File: src/rtl/bus_gen_arbiter.sv
// rtl/bus_gen_arbiter.sv - shared-bus generator with one round-robin arbiter per bus
// Optional: define BUS_DROP_CNT_EN to add a saturating 16-bit dropped-packet counter per bus.
module bus_gen_arbiter #(
   parameter int         bits      = 1,
   parameter int         drvrs     = 4,
   parameter int         pckg_sz   = 32,
   parameter logic [7:0] broadcast = 8'hFF
) (
   input  logic                           clk,
   input  logic                           reset,
   input  logic [bits*drvrs-1:0]          pndng,
   input  logic [bits*drvrs*pckg_sz-1:0]  D_pop,
   output logic [bits*drvrs-1:0]          pop,
   output logic [bits*drvrs-1:0]          push,
   output logic [bits*pckg_sz-1:0]        D_push
`ifdef BUS_DROP_CNT_EN
   ,
   output logic [bits*16-1:0]             drop_cnt
`endif
);

   localparam int IW = $clog2(drvrs);
   localparam logic [drvrs-1:0] ONE = {{(drvrs-1){1'b0}}, 1'b1};

   typedef enum logic [1:0] {IDLE, POP, PUSH} state_t;

   for (genvar b = 0; b < bits; b++) begin : g_bus
      state_t               state, state_nxt;
      logic [IW-1:0]        sel, sel_nxt;
      logic [IW-1:0]        last_grant, grant_nxt;
      logic [drvrs-1:0]     pop_r, pop_nxt;
      logic [drvrs-1:0]     push_r, push_nxt;
      logic [pckg_sz-1:0]   dpush_r, dpush_nxt;
      logic [drvrs-1:0]     req;
      logic [pckg_sz-1:0]   heads [drvrs];
      logic [pckg_sz-1:0]   head;
      logic [7:0]           dest;
      logic                 found;
      logic [IW-1:0]        pick, cand;
      int                   idx;

      for (genvar d = 0; d < drvrs; d++) begin : g_head
         assign heads[d] = D_pop[(b*drvrs+d)*pckg_sz +: pckg_sz];
      end

      assign req  = pndng[b*drvrs +: drvrs];
      assign head = heads[sel];
      assign dest = head[pckg_sz-1 -: 8];

      always_ff @(posedge clk) begin
         if (!reset) begin
            state      <= IDLE;
            sel        <= '0;
            last_grant <= IW'(drvrs-1);
            pop_r      <= '0;
            push_r     <= '0;
            dpush_r    <= '0;
         end else begin
            state      <= state_nxt;
            sel        <= sel_nxt;
            last_grant <= grant_nxt;
            pop_r      <= pop_nxt;
            push_r     <= push_nxt;
            dpush_r    <= dpush_nxt;
         end
      end

      always_comb begin
         state_nxt = state;
         sel_nxt   = sel;
         grant_nxt = last_grant;
         pop_nxt   = '0;
         push_nxt  = '0;
         dpush_nxt = dpush_r;
         found     = 1'b0;
         pick      = '0;
         cand      = '0;
         idx       = 0;
         // Search starts just past the last grant so every requester gets a turn.
         for (int i = 1; i <= drvrs; i++) begin
            idx = int'(last_grant) + i;
            if (idx >= drvrs) idx = idx - drvrs;
            cand = IW'(idx);
            if (!found && req[cand]) begin
               found = 1'b1;
               pick  = cand;
            end
         end
         unique case (state)
            IDLE: begin
               if (found) begin
                  sel_nxt   = pick;
                  pop_nxt   = ONE << pick;
                  state_nxt = POP;
               end
            end
            POP: begin
               dpush_nxt = head;
               if (dest == broadcast)
                  push_nxt = ~(ONE << sel);
               else if (int'(dest) < drvrs)
                  push_nxt = ONE << dest[IW-1:0];
               state_nxt = PUSH;
            end
            PUSH: begin
               grant_nxt = sel;
               state_nxt = IDLE;
            end
            default: state_nxt = IDLE;
         endcase
      end

      assign pop[b*drvrs +: drvrs]       = pop_r;
      assign push[b*drvrs +: drvrs]      = push_r;
      assign D_push[b*pckg_sz +: pckg_sz] = dpush_r;

`ifdef BUS_DROP_CNT_EN
      logic [15:0] drops;
      // An empty push mask in PUSH can only mean an invalid destination.
      always_ff @(posedge clk) begin
         if (!reset)
            drops <= '0;
         else if (state == PUSH && push_r == '0 && drops != 16'hFFFF)
            drops <= drops + 16'd1;
      end
      assign drop_cnt[b*16 +: 16] = drops;
`endif
   end

endmodule

File: config.mk
export PLATFORM = ihp-sg13g2
export DESIGN_NAME = bus_gen_arbiter
export DESIGN_NICKNAME = d
export VERILOG_FILES = /design/src/rtl/bus_gen_arbiter.sv
export SDC_FILE = /design/constraint.sdc
export NUM_CORES = 1
export LEC_CHECK = 0
export ABC_AREA = 1
export ABC_CLOCK_PERIOD_IN_PS = 2900
export BUFFER_PORTS_ARGS = -buffer_cell sg13g2_buf_2
export CORE_UTILIZATION = 35
export CTS_CLUSTER_DIAMETER = 50
export DETAILED_ROUTE_END_ITERATION = 10
export PLACE_DENSITY = 0.62
export SYNTH_ARGS = -nofsm -noshare
export SYNTH_HDL_FRONTEND = slang
export SYNTH_SLANG_ARGS = --single-unit
File: constraint.sdc
create_clock -name clk -period 2.9 [get_ports clk]
set_clock_uncertainty 0.2 [all_clocks]
set_input_delay 0.29 -clock clk [delete_from_list [all_inputs] [get_ports clk]]
set_output_delay 0.29 -clock clk [all_outputs]
set_load 0.005 [all_outputs]
==> metrics, run 1 <==
Diodes inserted 0; I/O pins around 170; Setup Fix Bufs, Post-CTS 0; final setup violation count 0; Crit Path Class reg2reg; Post-Route WL around 16 mm; Max FO, Critical Path 8; Sw Ratio 0.251; synthesis-to-layout area growth 37.8%; dominant cells by area after synthesis dfrbpq_1, a21oi_1, o21ai_1, nor2b_1, nand2_1; Rows 32; Bufs on Longest Clock Path 2; Synth Area per Inst 13.7 µm²; wl on Metal2 slightly below 8 mm; Synth area leader dfrbpq_1; initial antenna violation count 0; final hold slack 0.0789 ns; Cells after Synth 392; post-synthesis simple-gate area fraction 0.258; max cap viols 0; Seq pwr share 0.576; Initial DRC Count 231; RD Place Congestion between 0.6 and 0.7; flop2flop setup slack approximately 1.1 ns; FF-to-FF Start g_bus[0].sel[0]; Placed Area just over 0.007 mm²; largest net degree at the start of global routing 9; post-synthesis compound-gate area fraction 0.238; Leak roughly 0.5 µW; family with the most delay on the worst path buffers and inverters; Comb pwr share 0.270; RSZ-0062 raised after global routing no; Slew Viols, Final 0; Cell Pwr Density 228 mW/mm²; vias in the first global route between 3000 and 4000; worst r2r path cells 8; synthesized cell area approximately 0.0054 mm²; worst hold path class in2reg; Die Y roughly 160 µm; n_taps 0; vias per inst around 5.2; WHS Endpoint D_push[12]; Metal3 wire len ~7.5 mm; Crit-path slowest cell dfrbpq_1; Metal4 WL ~420 µm; Synth top area share 0.420; DRC 0; detailed placement HPWL approximately 14 mm; Data required, critical path between 2 and 3 ns; min Tclk post-route about 1.8 ns; Finished Cell Area roughly 0.0074 mm²; Core ar. between 0.01 and 0.015 mm²; Die X 159 µm; Seq/Total Area, Yosys 0.420; max-fanout violation count 0; clock tree from TritonCTS built; crit path buf inv count 5; Int Pwr around 1300 µW; nets 763; die area 0.0252 mm²; number of port buffers between 150 and 200; first-pass GRT wire length 23.8 mm; Skew-Pair Late Insertion Delay between 0.2 and 0.25 ns; crit path DAT between 1.5 and 2 ns; Sw Pwr 424 µW; H-tree depth 3; Peak supply drop 6.74 mV; number of fill cells in the layout 944; flops & latches, synth 46; Slew @ Worst Pin between 0.3 and 0.4 ns; CTS Root Cell buf_4; drt pass-1 iters 4; critical path, cell by cell buf_1 -> inv_2 -> nor2_2 -> buf_1 -> buf_1 -> buf_1 -> a221oi_1 -> a21oi_1; hold_buf cts 0; Worst Setup Start Kind register; GRT overflow 0; Crit. End Element register; largest family of logic cells by synthesized area simple AND/OR/NAND/NOR gates; multiplexer share of the synthesized area 0; Hold Violations, Final 0; part of the cycle the worst path needs 0.609; Synth warnings 1; post-DR wirelength/cell approximately 25 µm; Post-DRT Antenna Nets 0; CTS Sinks 46; Yosys cell types 27; cell depth of the worst min-delay path 3; clock share of power 0.154; Worst path max stage delay 0.24 ns; Worst R2R End D_push[11]; Core Util, Final 0.496; post_cts resized 0; post-route setup TNS 0 ns; layout cell share with drive strength beyond 1 0.316; DR vias 3298; Reg clk slew, reported paths around 0.050 ns; HP Start reset; post-synthesis xor/xnor area fraction 0.00541; TritonCTS Buffers 9; status finished clean; Total GRT Usage 0.0833; CP dominant cell by count buf_1; relative slew slack 0.851; fmax 0.566 GHz; Synth Flop Type dfrbpq_1; Initial Util 0.360
==> registers in the layout, summed over array words and instances (netlist names) <==
| register | flops |
|---|---|
| D_push | 32 |
| pop | 4 |
| push | 4 |
| g_bus.last_grant | 2 |
| g_bus.sel | 2 |
| g_bus.state | 2 |
==> cells by family after synthesis <==
group,count (synthesis)
flops,46
buf+inv,55
other cells,1
xor+xnor,2
compound gates,122
simple gates,166
==> how the worst max path moves through the flow <==
stage	endpoint	start	depth (start not counted)
after CTS	D_push[11]	g_bus[0].sel[0]	8
after floorplan	push[0]	g_bus[0].sel[0]	10
final	D_push[11]	g_bus[0].sel[0]	8
after global placement	D_push[14]	g_bus[0].state[0]	7
after detailed placement	D_push[11]	g_bus[0].sel[0]	8
after global routing	D_push[8]	g_bus[0].sel[0]	9
==> power groups by stage <==
stage | Clock (µW) | Combinational (µW) | Sequential (µW)
4_1_cts | 270 | 457 | 972
6_report | 260 | 456 | 972
5_1_grt | 297 | 514 | 977
3_3_place_gp | 0 | 448 | 981
3_5_place_dp | 0 | 455 | 984
2_1_floorplan | 0 | 280 | 976
==> synth_stat cells, types with 5 or more instances <==
| cell type | instances |
|---|---|
| a221oi_1 | 16 |
| a21oi_1 | 38 |
| nand2_1 | 43 |
| o21ai_1 | 36 |
| inv_1 | 30 |
| nand3_1 | 16 |
| nor2b_1 | 35 |
| a22oi_1 | 16 |
| nand2_2 | 5 |
| nor2_2 | 8 |
| buf_1 | 17 |
| a21o_1 | 16 |
| nor2_1 | 42 |
| dfrbpq_1 | 46 |
| and2_1 | 8 |
==> worst min-delay path: cells and delay by family <==
family / cells / cell delay, ns
AOI/OAI and AO/OA: 2 / 0.08
buffers and inverters: 1 / 0.10
==> cell usage in the layout, fill, tap and decap left out <==
cell type,instances
nor3_1,4
a21oi_1,38
o21ai_1,36
buf_1,31
inv_4,1
nand3b_1,1
nand3_1,16
nand2b_1,2
xnor2_1,1
inv_1,32
nand2_1,43
tiehi,46
a221oi_1,16
nor2b_2,2
nor2_2,8
nor2_1,42
nor2b_1,35
buf_2,173
a22oi_1,16
nand2_2,5
and2_1,8
inv_2,1
dfrbpq_1,46
buf_4,9
xor2_1,1
a21o_1,16
==> metrics by stage <==
stage | std cells | setup slack (ns) | total power [µW]
2_1_floorplan | 437 | 1.71 | 1260
3_3_place_gp | 618 | 1.22 | 1430
3_5_place_dp | 618 | 1.14 | 1440
4_1_cts | 629 | 1.11 | 1700
5_1_grt | 629 | 0.949 | 1790
6_report | 629 | 1.13 | 1690
==> layout make-up <==
| cell class | count | area [µm²] | area share |
|---|---|---|---|
| Sequential cell | 46 | 2250 | 0.304 |
| Multi-Input combinational cell | 290 | 2700 | 0.364 |
| Clock buffer | 9 | 131 | 0.0177 |
| Inverter | 32 | 181 | 0.0245 |
| Clock inverter | 2 | 10.9 | 0.00147 |
| Timing Repair Buffer | 204 | 1790 | 0.242 |
| Tie cell | 46 | 334 | 0.0451 |
==> routing by layer <==
layer,vias up,global-route usage,share of wire
Metal5,-,0,0
Metal4,0,0,0.027
Metal3,63,0.142,0.47
Metal2,1442,0.197,0.50
Metal1,1793,-,-
(Power assumes the default switching activity.)
==> inputs of run 2 (changes only) <==
- ABC_CLOCK_PERIOD_IN_PS: 2900 -> 1700
- clock period: 2.9 -> 1.7 ns (I/O delays scaled with it)
==> run 2 against run 1 <==
Fmax increased by 18%; global-route usage rose by 0.60 points; highest routed layer is now Metal5; largest cell class unchanged; clock power up 72%; largest power group unchanged; critical endpoint is now push[1].
==> metrics, run 2 (same netlist as run 1, synthesis figures left out) <==
status finished clean; CTS Sinks between 40 and 50; Worst R2R End push[1]; Worst path max stage delay roughly 0.3 ns; Peak supply drop between 10 and 15 mV; DR vias ~3600; Worst Setup Start Kind register; Post-DRT Antenna Nets 0; post_cts resized 0; Final Worst Setup Slack slightly above 0.2 ns; Die Y 159 µm; detailed placement HPWL 13.5 mm; Cell Pwr Density 368 mW/mm²; Crit. End Element register; FF-to-FF Start g_bus[0].sel[1]; WHS Endpoint D_push[12]; Placed Area between 0.007 and 0.008 mm²; number of fill cells in the layout between 900 and 1000; first-pass GRT wire length 25.5 mm; post-route setup TNS 0 ns; Crit-path slowest cell dfrbpq_1; I/O pins between 150 and 200; TritonCTS Buffers 9; family with the most delay on the worst path simple AND/OR/NAND/NOR gates; Slew Viols, Final 0; Diodes inserted 0; clock tree from TritonCTS built; fmax approximately 0.67 GHz; n_taps 0; worst r2r path cells 11; HP Start D_pop[44]; Die X approximately 160 µm; drt pass-1 iters 4; max cap viols 0; cell depth of the worst min-delay path 3; Slew @ Worst Pin between 0.15 and 0.2 ns; relative slew slack 0.924; Skew-Pair Late Insertion Delay roughly 0.23 ns; final setup violation count 0; number of port buffers roughly 170; Data required, critical path between 1.5 and 2 ns; commonest non-fill, non-tap cells in the layout buf_2, dfrbpq_1, tiehi; min Tclk post-route roughly 1.5 ns; vias per inst 5.31; vias in the first global route roughly 3700; flop2flop setup slack ~0.20 ns; Initial DRC Count just over 200; Core ar. around 0.015 mm²; initial antenna violation count 0; Core Util, Final 0.536; layout cell share with drive strength beyond 1 0.299; H-tree depth 3; max reg flops 32; worst hold path class in2reg; pre-CTS WS ~0.21 ns; RD Place Congestion 0.610; Hold Violations, Final 0; die area 0.0252 mm²; Post-Route WL between 15 and 20 mm; Crit Path Class reg2reg; post-DR wirelength/cell approximately 25 µm; Finished Cell Area 0.00801 mm²; RSZ-0062 raised after global routing no; synthesis-to-layout area growth 49.1%; CTS Root Cell buf_4; DRC 0; Total GRT Usage 0.0893; Leak roughly 0.48 µW; crit path buf inv count 3; Max FO, Critical Path 7; Pwr Total between 2000 and 3000 µW; GRT overflow 0; crit path DAT ~1.4 ns; critical path, cell by cell nand2_2 -> buf_1 -> nor2b_1 -> inv_1 -> nand2_1 -> nor2_1 -> inv_1 -> nand2_1 -> nor2_2 -> nand3_1 -> a21oi_1; nets 804; Bufs on Longest Clock Path 2; largest net degree at the start of global routing 9; part of the cycle the worst path needs 0.880; most common cell after layout, fill and taps aside buf_2; max-fanout violation count 0; Rows 32; Initial Util 0.360; Reg clk slew, reported paths ~0.050 ns
run 2: cell types whose count changed in the layout (fill, tap and decap cells not counted), sizes merged:
cell         previous run  this run
dlygate4sd3             0        32
buf                   213       222
run 2: where the power goes:
group / internal, µW / switching, µW
registers: 1610 / 51.8
clock network: 198 / 248
logic: 392 / 445
total: 2200 / 745
run 2: how the worst max path moves through the flow:
| stage | from | to | slack (ns) | depth (start not counted) |
|---|---|---|---|---|
| 6_report | g_bus[0].sel[1] | push[1] | 0.20 | 11 |
| 5_1_grt | g_bus[0].sel[1] | push[1] | 0.009 | 11 |
| 4_1_cts | g_bus[0].sel[1] | push[1] | 0.20 | 11 |
| 3_5_place_dp | g_bus[0].sel[1] | push[1] | 0.21 | 11 |
| 3_3_place_gp | g_bus[0].sel[1] | push[0] | 0.27 | 11 |
| 2_1_floorplan | g_bus[0].sel[0] | push[0] | 0.51 | 10 |
run 2: worst min-delay path, cell delays in order:
cell	delay, ns
buf_2	0.06
a221oi_1	0.07
a21oi_1	0.07
run 2: timing repair:
item | in CTS | in global routing
setup buffers | 0 | 0
endpoints found under the setup margin | 0 | 0
hold buffers | 32 | 0
hold endpoints to repair | 18 | 0
run 2: layout make-up:
type                       count  area (µm²)  area share
clock inverter                 2        10.9     0.00136
inverter                      32         181      0.0227
clock buffer                   9         131      0.0163
tie                           46         334      0.0417
multi-input combinational    290        2700       0.337
sequential                    46        2250       0.282
timing repair buffer         245        2400       0.300
run 2: through the flow:
stage	hold slack, ns	instances
final	0.000491	670
after global routing	0.00342	670
after CTS	0.000373	670
after detailed placement	0.123	627
after global placement	0.120	627
after floorplan	0.0845	437
run 2: per-layer routing:
layer	global-route usage	vias up	wire (µm)
Metal5	0	-	2
Metal4	0.00267	2	674
Metal3	0.142	115	7750
Metal2	0.222	1567	8490
Metal1	-	1877	-
==> inputs of run 3 (changes only) <==
- ABC_AREA: 1 -> default
- PLACE_DENSITY: 0.62 -> 0.63
==> run 3 against run 2 <==
Largest power group unchanged; register-to-register slack improved by 0.03 ns; non-clock buffer count is 40 lower; sequential cell count is the same.
==> metrics, run 3 <==
status finished clean; vias in the first global route 2792; Multi-input gate area 0.00266 mm²; Crit. End Element register; Slew @ Worst Pin about 0.31 ns; Sequential Area between 0.002 and 0.0025 mm²; synthesized cell area 0.00515 mm²; layout cell share with drive strength beyond 1 0.387; n_taps 0; synthesis-to-layout area growth 40.7%; first-pass GRT wire length about 20 mm; I/O pins between 150 and 200; Sw Pwr 505 µW; Post-DRT Antenna Nets 0; Synth top area share 0.438; Metal3 wire len between 5 and 6 mm; DR vias around 2600; TritonCTS Buffers 9; Seq pwr share 0.606; Slew Viols, Final 0; nets approximately 640; initial antenna violation count 0; Die Y around 160 µm; clock tree from TritonCTS built; RSZ-0062 raised after global routing no; Sw Ratio 0.193; Initial DRC Count between 70 and 80; Hold Violations, Final 0; Total GRT Usage 0.0736; number of port buffers roughly 170; Max FO, Critical Path 7; worst hold path class in2reg; post-synthesis compound-gate area fraction 0.0722; post-DR wirelength/cell ~27 µm; Crit Path Class reg2reg; final setup violation count 0; Synth warnings 1; Seq/Total Area, Yosys 0.438; Skew-Pair Late Insertion Delay approximately 0.22 ns; flops & latches, synth 46; commonest non-fill, non-tap cells in the layout buf_2, dfrbpq_1, tiehi; die area roughly 0.024 mm²; max cap viols 0; part of the cycle the worst path needs 0.860; CTS Root Cell buf_4; largest family of logic cells by synthesized area multiplexers; Synth top cells by count dfrbpq_1, nand2b_1, nand2_1; Bufs on Longest Clock Path 2; GRT overflow 0; Worst Setup Start Kind register; Setup Fix Bufs, Post-CTS 0; DRC 0; Leak around 0.47 µW; fin cells 504; Rows 31; Core Util, Final 0.511; HP Start D_pop[18]; clock share of power 0.164; CTS Sinks 46; Diodes inserted 0; max-fanout violation count 0; Data required, critical path around 1.6 ns; min Tclk post-route 1.46 ns; RD Place Congestion around 0.58; Cells after Synth 261; Core ar. roughly 0.014 mm²; most frequent cell after synthesis dfrbpq_1; Initial Util 0.363; H-tree depth 3; Synth Area per Inst 19.7 µm²; multiplexer share of the synthesized area 0.237; crit path DAT about 1.4 ns; Synth Flop Type dfrbpq_1; Metal4 WL approximately 250 µm; detailed placement HPWL approximately 12 mm; post-route setup TNS 0 ns; relative slew slack 0.875; max reg flops 32; fmax roughly 0.68 GHz; vias per inst 5.14; Post-Route WL approximately 14 mm; Cell Pwr Density roughly 360 mW/mm²; Synth area leader dfrbpq_1; Yosys cell types 28; Die X ~160 µm; post-synthesis xor/xnor area fraction 0; Placed Instances just under 500; Comb pwr share 0.229; Reg clk slew, reported paths 0.05 ns; post-synthesis simple-gate area fraction 0.208; dominant cells by area after synthesis dfrbpq_1, mux4_1, nand2b_1, a21oi_1, nand2_1; Int Pwr ~2100 µW; wl on Metal2 about 7.7 mm; largest net degree at the start of global routing 9; number of fill cells in the layout 856; drt pass-1 iters 4; Peak supply drop approximately 6.0 mV; most common cell after layout, fill and taps aside buf_2; Worst Setup SP g_bus[0].sel[0]; flop2flop setup slack about 0.24 ns; FF-to-FF Start g_bus[0].sel[0]
## run 3: cell types whose count changed in the layout (fill, tap and decap cells not counted), moves of 8 or more
| cell | delta |
|---|---|
| nor2_2 | -8 |
| dlygate4sd3_1 | -31 |
| a22oi_1 | -16 |
| buf_2 | +8 |
| nand2b_1 | +40 |
| o21ai_1 | -30 |
| nor2b_1 | -32 |
| buf_1 | -17 |
| a21o_1 | -16 |
| mux4_1 | +32 |
| a221oi_1 | -16 |
| inv_1 | -26 |
| nand3_1 | -11 |
| nor2_1 | -38 |
## run 3: worst max-delay path, cell delays in order (launching register included)
cell and delay [ns]:
dfrbpq_1 0.24, buf_1 0.21, mux4_1 0.31, nor4_2 0.18, nand3_1 0.12, o21ai_1 0.06
## run 3: cell type report
type                       instances  area share
sequential                        46       0.311
tie                               46      0.0461
clock inverter                     2     0.00150
clock buffer                       9      0.0180
multi-input combinational        192       0.367
inverter                           4     0.00301
timing repair buffer             205       0.253
## run 3: timing repair
item / in CTS / in global routing
gates resized for setup: 0 / 0
hold endpoints to repair: 5 / 0
hold buffers: 1 / 0
## run 3: power groups by stage
stage | combinational, µW | clock [µW] | sequential, µW
3_5_place_dp | 601 | 0 | 1610
5_1_grt | 654 | 496 | 1590
4_1_cts | 603 | 455 | 1590
2_1_floorplan | 380 | 0 | 1600
3_3_place_gp | 591 | 0 | 1600
6_report | 601 | 430 | 1590
## run 3: final timing paths
path | endpoint | cells past startpoint
worst max register to register | push[3] | 5
worst min register to register | D_push[25] | 2
worst min-delay path | D_push[18] | 4
worst max-delay path | push[3] | 5
## run 3: kinds of logic (layout without fill, tap and decap cells)
kind of cell,Yosys count,in the layout
AO/OA/AOI/OAI,41,41
buffers and inverters,22,220
flip-flops,46,46
multiplexers,32,32
other,1,46
AND/OR/NAND/NOR,119,119
## run 3: stage by stage
stage          setup WS [ns]  area (µm²)  hold slack (ns)  power (µW)
6_report               0.238        7240           0.0957        2620
2_1_floorplan          0.450        5480           0.0507        1980
3_3_place_gp           0.304        7090           0.0906        2190
5_1_grt                0.136        7240           0.0754        2740
3_5_place_dp           0.246        7090           0.0967        2210
4_1_cts                0.231        7240           0.0798        2640
## run 3: metal layers
layer | track usage | part of all wire | up-vias
Metal1 | - | - | 1458
Metal5 | 0 | 0 | -
Metal4 | 0 | 0.018 | 0
Metal2 | 0.192 | 0.56 | 1101
Metal3 | 0.111 | 0.42 | 32
